This design was run with modified .lib files in place of the original ASAP7 PDK's. Gate delays, capacitances and power were changed (see the excerpt below), so these are not the results of the original ASAP7. The PDK's .lef, .gds and wire RC files are unchanged.

==> config.mk <==
export PLATFORM = asap7
export DESIGN_NAME = cpu_mc
export DESIGN_NICKNAME = d
export VERILOG_FILES = /design/src/rtl/cpu_mc_pkg.sv /design/src/rtl/cpu_mc_alu.sv /design/src/rtl/cpu_mc.sv
export SDC_FILE = /design/constraint.sdc
export NUM_CORES = 2
export LEC_CHECK = 0
export BUFFER_PORTS_ARGS = -buffer_cell BUFx2_ASAP7_75t_R
export CORE_MARGIN = 1.2
export CORE_UTILIZATION = 65
export CORNER = TC
export CTS_BUF_LIST = BUFx8_ASAP7_75t_R BUFx16f_ASAP7_75t_R
export DETAILED_ROUTE_END_ITERATION = 8
export GPL_TIMING_DRIVEN = 0
export MAX_ROUTING_LAYER = M5
export PLACE_DENSITY = 0.95
export SKIP_CTS_REPAIR_TIMING = 1
export SYNTH_ARGS = -nofsm -noshare
export SYNTH_HDL_FRONTEND = slang
export SYNTH_SLANG_ARGS = --single-unit
export TC_NLDM_LIB_FILES = /design/modified/asap7sc7p5t_AO_RVT_TT_nldm_211120.lib /design/modified/asap7sc7p5t_INVBUF_RVT_TT_nldm_220122.lib /design/modified/asap7sc7p5t_OA_RVT_TT_nldm_211120.lib /design/modified/asap7sc7p5t_SIMPLE_RVT_TT_nldm_211120.lib /design/modified/asap7sc7p5t_SEQ_RVT_TT_nldm_220123.lib
==> constraint.sdc <==
# times in ps, capacitances in fF
create_clock -name clk -period 3240 [get_ports clk]
set_input_delay 0 -clock clk [delete_from_list [all_inputs] [get_ports clk]]
set_output_delay 0 -clock clk [all_outputs]
set_load 1 [all_outputs]
==> src/rtl/cpu_mc_pkg.sv <==
// Shared definitions for the multi-cycle 8-bit CPU: opcodes, FSM states and defaults.
package cpu_mc_pkg;

    typedef enum logic [7:0] {
        OP_HALT = 8'h00,
        OP_LD   = 8'h01,
        OP_ST   = 8'h02,
        OP_LDI  = 8'h03,
        OP_MOV  = 8'h04,
        OP_ADD  = 8'h05,
        OP_SUB  = 8'h06,
        OP_AND  = 8'h07,
        OP_OR   = 8'h08,
        OP_XOR  = 8'h09,
        OP_ROTL = 8'h0A,
        OP_ROTR = 8'h0B,
        OP_JMP  = 8'h0C,
        OP_JZ   = 8'h0D,
        OP_JNZ  = 8'h0E,
        OP_JC   = 8'h0F
    } opcode_t;

    typedef enum logic [2:0] {
        S_FETCH  = 3'd0,
        S_DECODE = 3'd1,
        S_MEM    = 3'd2,
        S_EXEC   = 3'd3,
        S_HALTED = 3'd4
    } state_t;

    localparam logic [15:0] RESET_VECTOR_DEF = 16'h0000;

    // Only ALU opcodes produce a result that updates Z/C.
    function automatic logic is_alu_op(input logic [7:0] op);
        return (op >= OP_ADD) && (op <= OP_ROTR);
    endfunction

endpackage

==> src/rtl/cpu_mc_alu.sv <==
// Combinational 8-bit ALU: arithmetic, logic and rotates with zero/carry flags.
module cpu_alu
    import cpu_mc_pkg::*;
(
    input  logic [7:0] op,
    input  logic [7:0] a,
    input  logic [7:0] b,
    output logic [7:0] result,
    output logic       z,
    output logic       c
);

    logic [8:0] sum;
    logic [2:0] amt;
    logic [3:0] amt_inv;

    always_comb begin
        sum     = {1'b0, a} + {1'b0, b};
        amt     = b[2:0];
        // A shift by 8 of an 8-bit value is 0, so amount 0 passes a through.
        amt_inv = 4'd8 - {1'b0, amt};
        result  = 8'h00;
        c       = 1'b0;
        case (op)
            OP_ADD: begin
                result = sum[7:0];
                c      = sum[8];
            end
            OP_SUB: begin
                result = a - b;
                c      = (a < b);
            end
            OP_AND:  result = a & b;
            OP_OR:   result = a | b;
            OP_XOR:  result = a ^ b;
            OP_ROTL: result = (a << amt) | (a >> amt_inv);
            OP_ROTR: result = (a >> amt) | (a << amt_inv);
            default: result = 8'h00;
        endcase
        z = (result == 8'h00);
    end

endmodule

==> src/rtl/cpu_mc.sv <==
// Multi-cycle 8-bit CPU: byte-serial 32-bit instruction fetch over a req/ready bus,
// register file of REGS entries, Z/C flags, conditional jumps and a halted state.
module cpu_mc
    import cpu_mc_pkg::*;
#(
    parameter int          REGS         = 256,
    parameter int          ADDR_W       = 16,
    parameter logic [15:0] RESET_VECTOR = RESET_VECTOR_DEF
) (
    input  logic              clk,
    input  logic              rst,
    output logic [ADDR_W-1:0] mem_addr,
    output logic              mem_req,
    input  logic              mem_ready,
    input  logic [7:0]        mem_rdata,
    output logic              mem_we,
    output logic [7:0]        mem_wdata,
    output logic              halted,
    output logic [ADDR_W-1:0] pc
);

    localparam int                RI_W = $clog2(REGS);
    localparam logic [ADDR_W-1:0] RV   = RESET_VECTOR[ADDR_W-1:0];

    state_t            state_q, state_d;
    logic [1:0]        idx_q, idx_d;
    logic [ADDR_W-1:0] pc_q, pc_d;
    logic [ADDR_W-1:0] mem_addr_q, mem_addr_d;
    logic [31:0]       ir_q, ir_d;
    logic              z_q, z_d, c_q, c_d;
    logic              mem_req_q, mem_req_d;
    logic              mem_we_q, mem_we_d;
    logic [7:0]        mem_wdata_q, mem_wdata_d;
    logic              halted_q, halted_d;

    logic [7:0]        rf_q [REGS];
    logic              rf_we;
    logic [RI_W-1:0]   rf_waddr;
    logic [7:0]        rf_wdata;

    logic [7:0]        opcode;
    logic [RI_W-1:0]   d_idx, a_idx, b_idx;
    logic [7:0]        rd_val, ra_val, rb_val;
    logic [ADDR_W-1:0] addr16, jaddr, pc_next4;
    logic [4:0]        byte_lsb;
    logic [7:0]        alu_res;
    logic              alu_z, alu_c;

    assign opcode   = ir_q[31:24];
    assign d_idx    = ir_q[16 +: RI_W];
    assign a_idx    = ir_q[8 +: RI_W];
    assign b_idx    = ir_q[0 +: RI_W];
    assign rd_val   = rf_q[d_idx];
    assign ra_val   = rf_q[a_idx];
    assign rb_val   = rf_q[b_idx];
    assign addr16   = ir_q[0 +: ADDR_W];
    assign jaddr    = ir_q[8 +: ADDR_W];
    assign pc_next4 = pc_q + ADDR_W'(4);
    // Fetch is MSB first: byte idx lands at bit 8*(3-idx), and 3-idx == ~idx.
    assign byte_lsb = {~idx_q, 3'b000};

    cpu_alu u_alu (
        .op     (opcode),
        .a      (ra_val),
        .b      (rb_val),
        .result (alu_res),
        .z      (alu_z),
        .c      (alu_c)
    );

    always_comb begin
        state_d     = state_q;
        idx_d       = idx_q;
        pc_d        = pc_q;
        ir_d        = ir_q;
        z_d         = z_q;
        c_d         = c_q;
        mem_req_d   = mem_req_q;
        mem_addr_d  = mem_addr_q;
        mem_we_d    = mem_we_q;
        mem_wdata_d = mem_wdata_q;
        halted_d    = halted_q;
        rf_we       = 1'b0;
        rf_waddr    = d_idx;
        rf_wdata    = alu_res;

        case (state_q)
            S_FETCH: begin
                if (mem_ready) begin
                    ir_d[byte_lsb +: 8] = mem_rdata;
                    if (idx_q == 2'd3) begin
                        idx_d     = 2'd0;
                        state_d   = S_DECODE;
                        mem_req_d = 1'b0;
                    end else begin
                        idx_d      = idx_q + 2'd1;
                        mem_addr_d = pc_q + ADDR_W'(idx_q + 2'd1);
                    end
                end
            end
            S_DECODE: begin
                case (opcode)
                    OP_HALT: begin
                        state_d   = S_HALTED;
                        halted_d  = 1'b1;
                        mem_req_d = 1'b0;
                    end
                    OP_LD, OP_ST: begin
                        state_d     = S_MEM;
                        mem_req_d   = 1'b1;
                        mem_addr_d  = addr16;
                        mem_we_d    = (opcode == OP_ST);
                        mem_wdata_d = (opcode == OP_ST) ? rd_val : 8'h00;
                    end
                    default: state_d = S_EXEC;
                endcase
            end
            S_MEM: begin
                if (mem_ready) begin
                    if (opcode == OP_LD) begin
                        rf_we    = 1'b1;
                        rf_wdata = mem_rdata;
                    end
                    pc_d        = pc_next4;
                    state_d     = S_FETCH;
                    mem_req_d   = 1'b1;
                    mem_addr_d  = pc_next4;
                    mem_we_d    = 1'b0;
                    mem_wdata_d = 8'h00;
                end
            end
            S_EXEC: begin
                pc_d = pc_next4;
                case (opcode)
                    OP_LDI: begin
                        rf_we    = 1'b1;
                        rf_wdata = ir_q[15:8];
                    end
                    OP_MOV: begin
                        rf_we    = 1'b1;
                        rf_wdata = ra_val;
                    end
                    OP_JMP: pc_d = jaddr;
                    OP_JZ:  if (z_q)  pc_d = jaddr;
                    OP_JNZ: if (!z_q) pc_d = jaddr;
                    OP_JC:  if (c_q)  pc_d = jaddr;
                    default: begin
                        if (is_alu_op(opcode)) begin
                            rf_we = 1'b1;
                            z_d   = alu_z;
                            c_d   = alu_c;
                        end
                    end
                endcase
                state_d    = S_FETCH;
                mem_req_d  = 1'b1;
                mem_addr_d = pc_d;
            end
            S_HALTED: halted_d = 1'b1;
            default:  state_d  = S_FETCH;
        endcase
    end

    always_ff @(posedge clk) begin
        if (rst) begin
            state_q     <= S_FETCH;
            idx_q       <= 2'd0;
            pc_q        <= RV;
            ir_q        <= 32'h0;
            z_q         <= 1'b0;
            c_q         <= 1'b0;
            mem_req_q   <= 1'b1;
            mem_addr_q  <= RV;
            mem_we_q    <= 1'b0;
            mem_wdata_q <= 8'h00;
            halted_q    <= 1'b0;
        end else begin
            state_q     <= state_d;
            idx_q       <= idx_d;
            pc_q        <= pc_d;
            ir_q        <= ir_d;
            z_q         <= z_d;
            c_q         <= c_d;
            mem_req_q   <= mem_req_d;
            mem_addr_q  <= mem_addr_d;
            mem_we_q    <= mem_we_d;
            mem_wdata_q <= mem_wdata_d;
            halted_q    <= halted_d;
        end
    end

    // Register contents are not reset; only the write strobe is suppressed by rst.
    always_ff @(posedge clk) begin
        if (rf_we && !rst) begin
            rf_q[rf_waddr] <= rf_wdata;
        end
    end

    assign mem_addr  = mem_addr_q;
    assign mem_req   = mem_req_q;
    assign mem_we    = mem_we_q;
    assign mem_wdata = mem_wdata_q;
    assign halted    = halted_q;
    assign pc        = pc_q;

endmodule

==> asap7_excerpts/config.mk <==
# Excerpt of asap7/config.mk
# The design's config.mk overrides what is set with ?=.
export DONT_USE_CELLS          = *x1p*_ASAP7* *xp*_ASAP7*
export DONT_USE_CELLS          += SDF* ICG*
export IO_PLACER_H             ?= M4
export IO_PLACER_V             ?= M5
export PLACE_DENSITY ?= 0.60
export MIN_ROUTING_LAYER       ?= M2
export MIN_CLK_ROUTING_LAYER   ?= M4
export MAX_ROUTING_LAYER       ?= M7
==> asap7_excerpts/tech.lef <==
# Excerpt of asap7/lef/asap7_tech_1x_201209.lef
LAYER M1
  TYPE ROUTING ;
  DIRECTION VERTICAL ;
  PITCH 0.036 ;
  WIDTH 0.018 ;
END M1
LAYER M2
  TYPE ROUTING ;
  DIRECTION HORIZONTAL ;
  WIDTH 0.018 ;
  PITCH 0.045 0.036 ;
END M2
LAYER M3
  TYPE ROUTING ;
  DIRECTION VERTICAL ;
  PITCH 0.036 ;
  WIDTH 0.018 ;
END M3
LAYER M4
  TYPE ROUTING ;
  DIRECTION HORIZONTAL ;
  PITCH 0.048 ;
  WIDTH 0.024 ;
END M4
LAYER M5
  TYPE ROUTING ;
  DIRECTION VERTICAL ;
  PITCH 0.048 ;
  WIDTH 0.024 ;
END M5
LAYER M6
  TYPE ROUTING ;
  DIRECTION HORIZONTAL ;
  PITCH 0.064 ;
  WIDTH 0.032 ;
END M6
LAYER M7
  TYPE ROUTING ;
  DIRECTION VERTICAL ;
  PITCH 0.064 ;
  WIDTH 0.032 ;
  TYPE ROUTING ;
  DIRECTION VERTICAL ;
END M7
# Excerpt of asap7/lef/asap7sc7p5t_28_R_1x_220121a.lef
SITE asap7sc7p5t
  CLASS CORE ;
  SIZE 0.054 BY 0.270 ;
END asap7sc7p5t
==> asap7_excerpts/setRC.tcl <==
# Excerpt of asap7/setRC.tcl
# kohm/um and fF/um, for estimates until the routed wires are extracted.
set_layer_rc -layer M2 -resistance 4.62311E-02 -capacitance 1.84542E-01
set_layer_rc -layer M3 -resistance 3.63251E-02 -capacitance 1.53955E-01
set_layer_rc -layer M4 -resistance 2.03083E-02 -capacitance 1.89434E-01
set_layer_rc -layer M5 -resistance 1.93005E-02 -capacitance 1.71593E-01
set_layer_rc -layer M6 -resistance 1.18619E-02 -capacitance 1.76146E-01
set_layer_rc -layer M7 -resistance 1.25311E-02 -capacitance 1.47030E-01
set_wire_rc -signal -resistance 3.23151E-02 -capacitance 1.73323E-01
set_wire_rc -clock -resistance 5.13971E-02 -capacitance 1.44549E-01
==> asap7_excerpts/modified/cells.lib <==
/* Modified .lib (not the original ASAP7 values) */
/* Excerpt of the modified library that the flow read. It holds, for a selection of cell families,
   the type with the most instances after synthesis of run 1. Some cells of the worst setup path
   after synthesis of run 1 are included. Delay tables are given for some arcs of that path, cut to
   the rows and columns near its slews and loads. Where several tables fit an arc's edges, the
   slowest sets its delay; tables that set no delay on this path are left out. The other tables are
   samples, cut to their first index points. All files have the units and conditions of the first.
   Other cells, attributes and tables are omitted. */
/* /design/modified/asap7sc7p5t_AO_RVT_TT_nldm_211120.lib (modified) */
library (asap7sc7p5t_AO_RVT_TT_nldm_211120) {
  delay_model : table_lookup;
  capacitive_load_unit (1,ff);
  leakage_power_unit : "1pW";
  time_unit : "1ps";
  voltage_unit : "1V";
  nom_voltage : 0.7;
  lu_table_template (delay_template_7x7_x1) {
    variable_1 : input_net_transition;
    variable_2 : total_output_net_capacitance;
  }
  cell (AO21x1_ASAP7_75t_R) {
    area : 0.08748;
    leakage_power () {
      value : 77.6531;
    }
    pin (Y) {
      direction : output;
      function : "(A1 * A2) + (B)";
    }
    pin (A1) {
      direction : input;
      capacitance : 0.43926;
    }
    pin (A2) {
      direction : input;
      capacitance : 0.450316;
    }
    pin (B) {
      direction : input;
      capacitance : 0.450882;
    }
  }
  cell (AO32x1_ASAP7_75t_R) {
    area : 0.11664;
    pin (Y) {
      direction : output;
      function : "(A1 * A2 * A3) + (B1 * B2)";
      timing () {
        related_pin : "A1";
        timing_sense : positive_unate;
        timing_type : combinational;
        when : "(A2 * A3 * B1 * !B2)";
        cell_fall (delay_template_7x7_x1) {
          index_1 ("20, 40, 80, 160");
          index_2 ("0.72, 1.44, 2.88");
          values ( \
            "44.0211, 48.9239, 57.1413", \
            "50.8973, 55.8576, 64.1023", \
            "61.2461, 66.5003, 75.1028", \
            "76.7431, 82.407, 91.4802" \
          );
        }
      }
    }
    pin (A1) {
      direction : input;
      capacitance : 0.396895;
    }
    pin (A2) {
      direction : input;
      capacitance : 0.329329;
    }
    pin (A3) {
      direction : input;
      capacitance : 0.367608;
    }
    pin (B1) {
      direction : input;
      capacitance : 0.35001;
    }
    pin (B2) {
      direction : input;
      capacitance : 0.316895;
    }
  }
}
/* /design/modified/asap7sc7p5t_INVBUF_RVT_TT_nldm_220122.lib (modified) */
library (asap7sc7p5t_INVBUF_RVT_TT_nldm_211120) {
  lu_table_template (delay_template_7x7_x1) {
    variable_1 : input_net_transition;
    variable_2 : total_output_net_capacitance;
  }
  cell (BUFx12f_ASAP7_75t_R) {
    area : 0.26244;
    pin (Y) {
      direction : output;
      function : "A";
      timing () {
        related_pin : "A";
        timing_sense : positive_unate;
        timing_type : combinational;
        cell_fall (delay_template_7x7_x1) {
          index_1 ("5, 10, 20, 40, 80");
          index_2 ("5.76, 11.52, 23.04");
          values ( \
            "20.804, 23.8254, 28.8655", \
            "23.1954, 26.225, 31.29", \
            "27.6768, 30.6953, 35.7252", \
            "35.3137, 38.4319, 43.6008", \
            "45.7704, 49.1432, 54.5445" \
          );
        }
      }
    }
    pin (A) {
      direction : input;
      capacitance : 2.10859;
    }
  }
  cell (BUFx2_ASAP7_75t_R) {
    area : 0.0729;
    leakage_power () {
      value : 66.8487;
    }
    pin (Y) {
      direction : output;
      function : "A";
    }
    pin (A) {
      direction : input;
      capacitance : 0.480851;
    }
  }
  cell (INVx1_ASAP7_75t_R) {
    area : 0.04374;
    leakage_power () {
      value : 34.2764;
    }
    pin (Y) {
      direction : output;
      function : "!A";
      timing () {
        related_pin : "A";
        timing_sense : negative_unate;
        timing_type : combinational;
        cell_rise (delay_template_7x7_x1) {
          index_1 ("5, 10");
          index_2 ("0.72, 1.44, 2.88");
          values ( \
            "7.39065, 10.5301, 16.6658", \
            "9.30832, 12.429, 18.5248" \
          );
        }
      }
    }
    pin (A) {
      direction : input;
      capacitance : 0.657124;
    }
  }
}
/* /design/modified/asap7sc7p5t_OA_RVT_TT_nldm_211120.lib (modified) */
library (asap7sc7p5t_OA_RVT_TT_nldm_211120) {
  lu_table_template (delay_template_7x7_x1) {
    variable_1 : input_net_transition;
    variable_2 : total_output_net_capacitance;
  }
  power_lut_template (power_template_7x7_x1) {
    variable_1 : input_transition_time;
    variable_2 : total_output_net_capacitance;
  }
  cell (OA211x2_ASAP7_75t_R) {
    area : 0.11664;
    leakage_power () {
      value : 117.25;
    }
    pin (Y) {
      direction : output;
      function : "(A1 * B * C) + (A2 * B * C)";
      internal_power () {
        related_pin : "C";
        when : "(!A1 * A2 * B)";
        rise_power (power_template_7x7_x1) {
          index_1 ("5, 10, 20");
          index_2 ("1.44, 2.88, 5.76");
          values ( \
            "0.173328, 0.179022, 0.186296", \
            "0.171513, 0.177335, 0.185108", \
            "0.17022, 0.175595, 0.182902" \
          );
        }
      }
    }
    pin (A1) {
      direction : input;
      capacitance : 0.522258;
    }
    pin (A2) {
      direction : input;
      capacitance : 0.553092;
    }
    pin (B) {
      direction : input;
      capacitance : 0.421379;
    }
    pin (C) {
      direction : input;
      capacitance : 0.432766;
    }
  }
  cell (OA21x2_ASAP7_75t_R) {
    area : 0.10206;
    pin (Y) {
      direction : output;
      function : "(A1 * B) + (A2 * B)";
      timing () {
        related_pin : "A2";
        timing_sense : positive_unate;
        timing_type : combinational;
        cell_fall (delay_template_7x7_x1) {
          index_1 ("5, 10, 20, 40");
          index_2 ("1.44, 2.88");
          values ( \
            "26.1246, 29.9232", \
            "27.6241, 31.435", \
            "31.0897, 34.8993", \
            "37.7102, 41.5417" \
          );
        }
      }
    }
    pin (A1) {
      direction : input;
      capacitance : 0.593512;
    }
    pin (A2) {
      direction : input;
      capacitance : 0.625833;
    }
    pin (B) {
      direction : input;
      capacitance : 0.61274;
    }
  }
}
/* /design/modified/asap7sc7p5t_SIMPLE_RVT_TT_nldm_211120.lib (modified) */
library (asap7sc7p5t_SIMPLE_RVT_TT_nldm_211120) {
  lu_table_template (delay_template_7x7_x1) {
    variable_1 : input_net_transition;
    variable_2 : total_output_net_capacitance;
  }
  power_lut_template (power_template_7x7_x1) {
    variable_1 : input_transition_time;
    variable_2 : total_output_net_capacitance;
  }
  cell (AND2x2_ASAP7_75t_R) {
    area : 0.08748;
    leakage_power () {
      value : 88.3737;
    }
    pin (Y) {
      direction : output;
      function : "(A * B)";
      timing () {
        related_pin : "B";
        timing_sense : positive_unate;
        timing_type : combinational;
        cell_fall (delay_template_7x7_x1) {
          index_1 ("10, 20");
          index_2 ("1.44, 2.88");
          values ( \
            "28.3561, 32.619", \
            "33.3903, 37.6255" \
          );
        }
      }
    }
    pin (A) {
      direction : input;
      capacitance : 0.381828;
    }
    pin (B) {
      direction : input;
      capacitance : 0.415794;
    }
  }
  cell (FAx1_ASAP7_75t_R) {
    area : 0.20412;
    pin (CON) {
      direction : output;
      function : "(!A * !B) + (!A * !CI) + (!B * !CI)";
      timing () {
        related_pin : "CI";
        timing_sense : negative_unate;
        timing_type : combinational;
        when : "(A * !B)";
        cell_fall (delay_template_7x7_x1) {
          index_1 ("40, 80");
          index_2 ("0.72, 1.44, 2.88");
          values ( \
            "32.7517, 39.7697, 51.1395", \
            "42.7816, 51.9229, 67.0718" \
          );
        }
      }
    }
    pin (SN) {
      direction : output;
      function : "(A * B * !CI) + (A * !B * CI) + (!A * B * CI) + (!A * !B * !CI)";
    }
    pin (A) {
      direction : input;
      capacitance : 1.91831;
    }
    pin (B) {
      direction : input;
      capacitance : 2.09655;
    }
    pin (CI) {
      direction : input;
      capacitance : 1.56918;
    }
  }
  cell (MAJx2_ASAP7_75t_R) {
    area : 0.13122;
    leakage_power () {
      value : 96.3541;
    }
    pin (Y) {
      direction : output;
      function : "(A * B) + (A * C) + (B * C)";
    }
    pin (A) {
      direction : input;
      capacitance : 0.627499;
    }
    pin (B) {
      direction : input;
      capacitance : 1.1841;
    }
    pin (C) {
      direction : input;
      capacitance : 1.00696;
    }
  }
  cell (NAND2x1_ASAP7_75t_R) {
    area : 0.08748;
    leakage_power () {
      value : 77.5502;
    }
    pin (Y) {
      direction : output;
      function : "(!A) + (!B)";
      timing () {
        related_pin : "A";
        timing_sense : negative_unate;
        timing_type : combinational;
        cell_rise (delay_template_7x7_x1) {
          index_1 ("5, 10");
          index_2 ("0.72, 1.44, 2.88");
          values ( \
            "11.5186, 14.8088, 21.2263", \
            "13.4227, 16.8209, 23.217" \
          );
        }
      }
      internal_power () {
        related_pin : "B";
        rise_power (power_template_7x7_x1) {
          index_1 ("5, 10");
          index_2 ("0.72, 1.44");
          values ( \
            "0.112459, 0.116933", \
            "0.108035, 0.11154" \
          );
        }
      }
    }
    pin (A) {
      direction : input;
      capacitance : 0.881263;
    }
    pin (B) {
      direction : input;
      capacitance : 0.881395;
    }
  }
  cell (NOR2x1_ASAP7_75t_R) {
    area : 0.08748;
    leakage_power () {
      value : 77.139;
    }
    pin (Y) {
      direction : output;
      function : "(!A * !B)";
    }
    pin (A) {
      direction : input;
      capacitance : 1.12152;
    }
    pin (B) {
      direction : input;
      capacitance : 1.13924;
    }
  }
  cell (NOR3x1_ASAP7_75t_R) {
    area : 0.16038;
    pin (Y) {
      direction : output;
      function : "(!A * !B * !C)";
      timing () {
        related_pin : "C";
        timing_sense : negative_unate;
        timing_type : combinational;
        cell_fall (delay_template_7x7_x1) {
          index_1 ("20, 40, 80");
          index_2 ("2.88, 5.76, 11.52");
          values ( \
            "26.5998, 37.0905, 57.559", \
            "34.3868, 44.9287, 65.336", \
            "46.5276, 59.9274, 81.4319" \
          );
        }
      }
    }
    pin (A) {
      direction : input;
      capacitance : 1.47374;
    }
    pin (B) {
      direction : input;
      capacitance : 1.4316;
    }
    pin (C) {
      direction : input;
      capacitance : 1.38342;
    }
  }
  cell (OR3x1_ASAP7_75t_R) {
    area : 0.08748;
    leakage_power () {
      value : 47.4175;
    }
    pin (Y) {
      direction : output;
      function : "(A) + (B) + (C)";
    }
    pin (A) {
      direction : input;
      capacitance : 0.680235;
    }
    pin (B) {
      direction : input;
      capacitance : 0.636021;
    }
    pin (C) {
      direction : input;
      capacitance : 0.63635;
    }
  }
  cell (OR4x1_ASAP7_75t_R) {
    area : 0.10206;
    pin (Y) {
      direction : output;
      function : "(A) + (B) + (C) + (D)";
      timing () {
        related_pin : "D";
        timing_sense : positive_unate;
        timing_type : combinational;
        cell_fall (delay_template_7x7_x1) {
          index_1 ("10, 20, 40");
          index_2 ("0.72, 1.44");
          values ( \
            "60.2954, 66.7885", \
            "63.2784, 69.805", \
            "68.7379, 75.2454" \
          );
        }
      }
    }
    pin (A) {
      direction : input;
      capacitance : 0.685601;
    }
    pin (B) {
      direction : input;
      capacitance : 0.634633;
    }
    pin (C) {
      direction : input;
      capacitance : 0.629944;
    }
    pin (D) {
      direction : input;
      capacitance : 0.652317;
    }
  }
  cell (XNOR2x2_ASAP7_75t_R) {
    area : 0.16038;
    leakage_power () {
      value : 120.634;
    }
    pin (Y) {
      direction : output;
      function : "(A * B) + (!A * !B)";
    }
    pin (A) {
      direction : input;
      capacitance : 0.962928;
    }
    pin (B) {
      direction : input;
      capacitance : 0.930945;
    }
  }
  cell (XOR2x2_ASAP7_75t_R) {
    area : 0.16038;
    pin (Y) {
      direction : output;
      function : "(A * !B) + (!A * B)";
      timing () {
        related_pin : "B";
        timing_sense : positive_unate;
        timing_type : combinational;
        when : "!A";
        cell_fall (delay_template_7x7_x1) {
          index_1 ("20, 40");
          index_2 ("1.44, 2.88, 5.76");
          values ( \
            "55.1475, 61.7349, 72.4857", \
            "64.0647, 70.6737, 81.4461" \
          );
        }
      }
    }
    pin (A) {
      direction : input;
      capacitance : 0.911629;
    }
    pin (B) {
      direction : input;
      capacitance : 0.962311;
    }
  }
}
/* /design/modified/asap7sc7p5t_SEQ_RVT_TT_nldm_220123.lib (modified) */
library (asap7sc7p5t_SEQ_RVT_TT_nldm_220123) {
  lu_table_template (delay_template_7x7) {
    variable_1 : input_net_transition;
    variable_2 : total_output_net_capacitance;
  }
  power_lut_template (passive_power_template_7x1) {
    variable_1 : input_transition_time;
  }
  cell (DFFHQNx1_ASAP7_75t_R) {
    area : 0.2916;
    leakage_power () {
      value : 133.247;
    }
    pin (QN) {
      direction : output;
      function : "IQN";
      timing () {
        related_pin : "CLK";
        timing_sense : non_unate;
        timing_type : rising_edge;
        cell_fall (delay_template_7x7) {
          index_1 ("5, 10");
          index_2 ("2.88, 5.76");
          values ( \
            "94.3118, 114.194", \
            "97.093, 116.976" \
          );
        }
      }
    }
    pin (CLK) {
      direction : input;
      capacitance : 0.465241;
      internal_power () {
        when : "(!D * !QN)";
        fall_power (passive_power_template_7x1) {
          index_1 ("5, 10");
          values ( \
            "0.378732, 0.376467" \
          );
        }
      }
    }
    pin (D) {
      direction : input;
      capacitance : 0.547646;
    }
    ff (IQN,IQNN) {
      clocked_on : "CLK";
      next_state : "!D";
    }
  }
}
Results with the modified .lib:
# The excerpt's cells in the synthesized netlist of run 1
[synth_cells_by_type]
columns = ["lib_cell", "n", "area_um2"]
rows = [
  ["NAND2x1", 3923, 343.184],
  ["OA211x2", 2646, 308.629],
  ["OA21x2", 2641, 269.540],
  ["AO21x1", 2259, 197.617],
  ["DFFHQNx1", 2154, 628.106],
  ["BUFx2", 1675, 122.108],
  ["INVx1", 1378, 60.274],
  ["OR3x1", 793, 69.372],
  ["AND2x2", 494, 43.215],
  ["NOR2x1", 209, 18.283],
  ["OR4x1", 103, 10.512],
  ["BUFx12f", 43, 11.285],
  ["XNOR2x2", 29, 4.651],
  ["AO32x1", 29, 3.383],
  ["NOR3x1", 9, 1.443],
  ["MAJx2", 9, 1.181],
  ["XOR2x2", 6, 0.962],
  ["FAx1", 3, 0.612],
  ["other types (34)", 1439, 163.354],
  ["total", 19842, 2257.713],
]

# Cell delays on the worst setup path before layout of run 1
# Ideal clock, no wire load.
[synth_launch]
path_kind = "flip-flop to flip-flop"
launch_clock_arrival_ps = 0.0
[synth_arcs]
columns = ["lib_cell", "arc", "edges", "input_slew_ps", "output_load_fF", "cell_delay_ps"]
rows = [
  ["DFFHQNx1", "CLK to QN", "rise to fall", 0.0, 4.45, 102.4],
  ["BUFx12f", "A to Y", "fall to fall", 71.8, 13.21, 47.7],
  ["BUFx12f", "A to Y", "fall to fall", 19.9, 13.32, 31.4],
  ["BUFx12f", "A to Y", "fall to fall", 17.2, 6.96, 27.1],
  ["BUFx2", "A to Y", "fall to fall", 12.0, 7.17, 40.4],
  ["BUFx2", "A to Y", "fall to fall", 36.1, 6.62, 49.8],
  ["OA211x2", "A2 to Y", "fall to fall", 34.4, 0.45, 41.7],
  ["AO21x1", "B to Y", "fall to fall", 13.4, 0.65, 32.8],
  ["OR4x1", "D to Y", "fall to fall", 14.0, 0.36, 58.3],
  ["AO32x1", "A3 to Y", "fall to fall", 18.8, 0.76, 49.0],
  ["AOI21x1", "A2 to Y", "fall to rise", 17.9, 1.94, 26.9],
  ["NOR3x1", "C to Y", "rise to fall", 39.3, 3.38, 36.0],
  ["[3 not listed]", "n/a", "n/a", "n/a", "n/a", "n/a"],
  ["FAx1", "CI to CON", "rise to fall", 79.3, 1.81, 55.6],
  ["AO32x1", "A1 to Y", "fall to fall", 67.0, 0.36, 55.3],
  ["AO33x2", "B2 to Y", "fall to fall", 14.9, 1.96, 63.1],
  ["XOR2x2", "B to Y", "fall to fall", 25.2, 0.42, 52.8],
  ["AND2x2", "B to Y", "fall to fall", 17.0, 0.58, 29.4],
  ["OR5x1", "E to Y", "fall to fall", 10.3, 1.84, 85.0],
  ["AO31x2", "B to Y", "fall to fall", 39.0, 1.21, 42.4],
  ["OA21x2", "A2 to Y", "fall to fall", 13.4, 0.63, 26.7],
  ["OA22x2", "A2 to Y", "fall to fall", 9.5, 2.18, 30.6],
  ["BUFx3", "A to Y", "fall to fall", 16.6, 5.83, 34.3],
  ["BUFx3", "A to Y", "fall to fall", 22.6, 5.94, 37.1],
  ["OA21x2", "A1 to Y", "fall to fall", 23.1, 0.54, 28.8],
]
[synth_path_end]
t_arrival_ps = 1213.7
t_required_ps = 3229.9
path_slack_ps = 2016.2

Results with the modified .lib:
==> results.json, run 1 <==
{
  "htreeDepth": 3,
  "core.rowCount": 217,
  "grt_pass1_wl_mm": 304,
  "ys_warn_count": 1,
  "stop_stage": "5_1_grt",
  "cts_made_buffers": 122,
  "ys_ff_latch": 2154,
  "grt_overflow": 32900,
  "syn_inst": 19800,
  "portBuffers": 51,
  "grt_pass1_vias": 269000,
  "avgSynthCellArea_um2": 0.114,
  "max-clock-path-buffers": 4,
  "ys_seq_area_share_pct": 27.8,
  "placed_area_um2": 2280,
  "yosys.area.top_type_share_pct": 27.8,
  "io_pins": 54,
  "postSynth.asyncResetShare_pct": 0,
  "syn-num-nets": 19900,
  "status": "did not finish",
  "cts_root_buffer": "BUFx16f",
  "syn_area_um2": 2260,
  "ys_types": 52,
  "initial_core_util_pct": 65.5,
  "grt_max_degree": 26,
  "place_congestion": 1.74,
  "ys_top_cells_by_area": "DFFHQNx1 (28%), NAND2x1 (15%), OA211x2 (14%)",
  "post-dp-hpwl_mm": 128,
  "dieHeight_um": 61.3,
  "cts_sinks": 2154,
  "synth_top_area_cell": "DFFHQNx1",
  "grt_usage_pct": 93.9,
  "synth-main-ff-cell": "DFFHQNx1",
  "error": "[ERROR GRT-0116] Global routing finished with congestion. Check the congestion regions in the DRC Viewer.",
  "die_x_um": 61.3
}
through the flow:
stage / hold WS, ps / std cells / util, % / setup slack (ps)
after global placement: 53.6 / 20500 / 66.1 / 1512
after detailed placement: 54.3 / 20500 / 66.1 / 1511
after CTS: -139 / 20800 / 67.7 / 1492
after floorplan: 17.4 / 19800 / - / 2016
cells in the mapped netlist (6+ instances only):
cell / count
OA31x2: 6
OAI22x1: 19
OR5x1: 8
DFFHQNx1: 2154
AND5x1: 6
NAND2x1: 3923
AOI22x1: 8
MAJx2: 9
XOR2x2: 6
AOI211x1: 76
NOR2x1: 209
AOI21x1: 70
BUFx12f: 43
BUFx3: 274
AO31x2: 7
OR3x1: 793
AOI221x1: 13
INVx1: 1378
AO32x1: 29
OAI21x1: 149
AND3x1: 251
XNOR2x2: 29
OR2x2: 215
OA211x2: 2646
NAND3x1: 11
AO211x2: 16
OA21x2: 2641
AO33x2: 25
AND2x2: 494
BUFx2: 1675
AO21x1: 2259
BUFx4f: 36
AO221x1: 127
BUFx6f: 45
NOR3x1: 9
AND4x1: 25
OR4x1: 103
AO22x1: 7
OA33x2: 15
OA22x2: 9
cell families after synthesis:
family / Yosys count / synth area share (%)
flops: 2154 / 27.8
compound gates: 8133 / 38.1
fa+ha+maj: 12 / 0.0794
xor+xnor: 36 / 0.256
simple gates: 6050 / 23.6
buf+inv: 3457 / 10.1
routing by layer:
metal	GRT usage [%]	overflow
M4	90.9	7701
M2	97.3	9390
M5	84.7	5012
M6	-	-
M7	-	-
M3	100	10800
==> run 2: changes to the inputs <==
--- a/config.mk
+++ b/config.mk
@@ -7,13 +7,11 @@
 export LEC_CHECK = 0
 export BUFFER_PORTS_ARGS = -buffer_cell BUFx2_ASAP7_75t_R
 export CORE_MARGIN = 1.2
-export CORE_UTILIZATION = 65
+export CORE_UTILIZATION = 40
 export CORNER = TC
-export CTS_BUF_LIST = BUFx8_ASAP7_75t_R BUFx16f_ASAP7_75t_R
 export DETAILED_ROUTE_END_ITERATION = 8
 export GPL_TIMING_DRIVEN = 0
-export MAX_ROUTING_LAYER = M5
-export PLACE_DENSITY = 0.95
+export PLACE_DENSITY_LB_ADDON = 0.15
 export SKIP_CTS_REPAIR_TIMING = 1
 export SYNTH_ARGS = -nofsm -noshare
 export SYNTH_HDL_FRONTEND = slang
Results with the modified .lib:
==> run 2 against run 1 <==
  * The flow now finishes, with violations (hold timing, slew limit)
  * Synthesized area is the same
  * Synthesized cell count is the same
==> results.json, run 2 <==
{
  "drc": 0,
  "tns_ps": 0,
  "ys_types": 52,
  "fin_area_um2": 2380,
  "setup_viol": 0,
  "cts_tree": "done",
  "m2_length_mm": 50.8,
  "ys_seq_area_share_pct": 27.8,
  "tightest_slew_ps": 427,
  "fin_crit_ps": 2246,
  "final_common_cell": "NAND2x1",
  "largest_register": "rf_q",
  "grt_pass1_vias": 198000,
  "ys_warn_count": 1,
  "reg_top3": "rf_q (2048), ir_q (32)",
  "post-dp-hpwl_mm": 179,
  "placed_area_um2": 2300,
  "routed_wl_mm": 254,
  "htreeDepth": 4,
  "core_um2": 5610,
  "place_congestion": 1.06,
  "cp_cell_sequence": "INVx1 -> BUFx2 -> BUFx2 -> BUFx2 -> BUFx2 -> BUFx2 -> BUFx2 -> AO221x1 -> AO21x1 -> AND5x1 -> OR4x1 -> AND2x2 -> INVx1 -> AND2x2 -> XOR2x2 -> NAND2x1 -> NAND2x1 -> AO221x1 -> BUFx3 -> BUFx3 -> OA21x2",
  "leakagePower_nw": 1780,
  "critPathMaxFanout": 10,
  "synth-main-ff-cell": "DFFHQNx1",
  "max-clock-path-buffers": 4,
  "cp_common_cell": "BUFx2",
  "drtIter0Drc": 16400,
  "max-vdd-ir-drop_uv": 682,
  "die_x_um": 77.5,
  "antenna_left": 0,
  "synth.most_common_cell": "NAND2x1",
  "grt_max_degree": 24,
  "grt_usage_pct": 47.1,
  "crit_path_end_kind": "register",
  "status": "complete, but fails checks",
  "maxCapViolCount": 0,
  "max_slew_margin_pct": -33.4,
  "skew_ps": 39.9,
  "final_max_slew_viol_count": 96,
  "grt_overflow": 0,
  "cp_data_arrival_time_ps": 2418,
  "cts_sinks": 2154,
  "drive_above_1_share_pct": 42.6,
  "vias": 309000,
  "synth_top_area_cell": "DFFHQNx1",
  "syn_area_um2": 2260,
  "via_per_inst": 14.6,
  "m3_length_mm": 75.5,
  "cp_slowest_stage_delay_ps": 181,
  "critPathTopFamily": "buffers and inverters",
  "syn-num-nets": 19900,
  "avgSynthCellArea_um2": 0.114,
  "portBuffers": 51,
  "crit_required_ps": 3412,
  "crit_buf_inv": 10,
  "failed_checks": "hold timing, slew limit",
  "nets": 20200,
  "hold_viol_final": 6,
  "finalCritPeriodShare_pct": 69.3,
  "start_kind": "register",
  "cellPowerDensity_nw_per_um2": 1190,
  "io_pins": 54,
  "die_area_um2": 6010,
  "cts_made_buffers": 144,
  "yosys.area.top_type_share_pct": 27.8,
  "initial_core_util_pct": 40.2,
  "critPathKind": "reg2reg",
  "dieHeight_um": 77.5,
  "wl_m4_mm": 53.0,
  "clkTransAtPathRegs_ps": 20,
  "slowest_stage": "DFFHQNx1",
  "worstHoldPathType": "in2reg",
  "firstDrtPassIters": 9,
  "r2r_slack_ps": 994,
  "core.rowCount": 277,
  "routedWlPerCell_um": 12.0,
  "cts_root_buffer": "BUFx16f",
  "largest_register_ffs": 2048,
  "area_delta_synth_final_pct": 5.28,
  "whs_ps": -4.01,
  "ys_ff_latch": 2154,
  "fmax_mhz": 445,
  "grt_pass1_wl_mm": 283,
  "postSynth.asyncResetShare_pct": 0,
  "synth.top_cells.by_count": "NAND2x1 (3923), OA211x2 (2646), OA21x2 (2641)",
  "syn_inst": 19800,
  "ys_top_cells_by_area": "DFFHQNx1 (28%), NAND2x1 (15%), OA211x2 (14%)",
  "rsz0062_at_grt": "no",
  "final_cell_mix": "NAND2x1 (3923), OA211x2 (2646), OA21x2 (2641)",
  "insertion_delay_ps": 214,
  "antenna_cells": 0
}
run 2: power breakdown:
part / total [mW] / leakage (nW) / internal (mW) / switching [mW]
registers: 0.546 / 273 / 0.524 / 0.0227
logic: 1.67 / 1450 / 0.409 / 1.26
clock network: 0.620 / 56.8 / 0.277 / 0.343
total: 2.83 / 1780 / 1.21 / 1.62
run 2: worst paths after layout:
check / startpoint / to / cells past startpoint
setup / recovery: register / rf_q[55][6]$_DFFE_PP_ / 21
setup reg to reg: register / rf_q[55][6]$_DFFE_PP_ / 21
hold reg to reg: rf_q[123][6]$_DFFE_PP_ / rf_q[123][6]$_DFFE_PP_ / 2
hold / removal: mem_rdata[0] / ir_q[24]$_SDFFE_PP0P_ / 8
run 2: cell type report:
class / instances / area [um^2]
tap: 972 / 28.3
multi-input combinational: 14200 / 1400
fill: 30300 / 3240
inverter: 1382 / 60.5
sequential: 2154 / 628
buffer: 2075 / 168
timing repair buffer: 151 / 16.0
clock inverter: 76 / 9.58
clock buffer: 178 / 65.3
run 2: metal layers:
layer | global-route usage [%] | part of all wire, % | up-vias
M3 | 61.6 | 30 | 51600
M1 | - | - | 69500
M2 | 63.4 | 20 | 149000
M4 | 46.1 | 21 | 25000
M7 | 16.0 | 4.5 | -
M6 | 30.1 | 8.8 | 3645
M5 | 43.0 | 16 | 10500
run 2: cells by family after synthesis:
kind of cell / Yosys count / share of synthesized area (%)
DFF: 2154 / 27.8
buffers and inverters: 3457 / 10.1
xor gates and xnor gates: 36 / 0.256
adders and majority gates: 12 / 0.0794
and+or+nand+nor: 6050 / 23.6
AOI/OAI and AO/OA: 8133 / 38.1
run 2: tightest hold or removal path, stage by stage:
cell and delay (ps):
BUFx2 19, BUFx2 22, BUFx2 23, BUFx2 27, BUFx2 26, BUFx2 28, OA211x2 35, BUFx2 24
run 2: through the flow:
stage / worst slack (ps) / hold slack [ps] / cells / utilization, % / total power [mW]
3_3_place_gp: 1279 / 54.1 / 20900 / 40.8 / 1.99
4_1_cts: 1268 / -161 / 21100 / 42.2 / 2.57
2_1_floorplan: 2016 / 17.4 / 19800 / - / 1.31
6_report: 994 / -4.01 / 21200 / 42.3 / 2.83
3_5_place_dp: 1283 / 53.8 / 20900 / 40.9 / 1.99
5_1_grt: 1216 / 2.99 / 21200 / 42.3 / 2.64
Note: power is estimated with default switching activity, not from simulation.
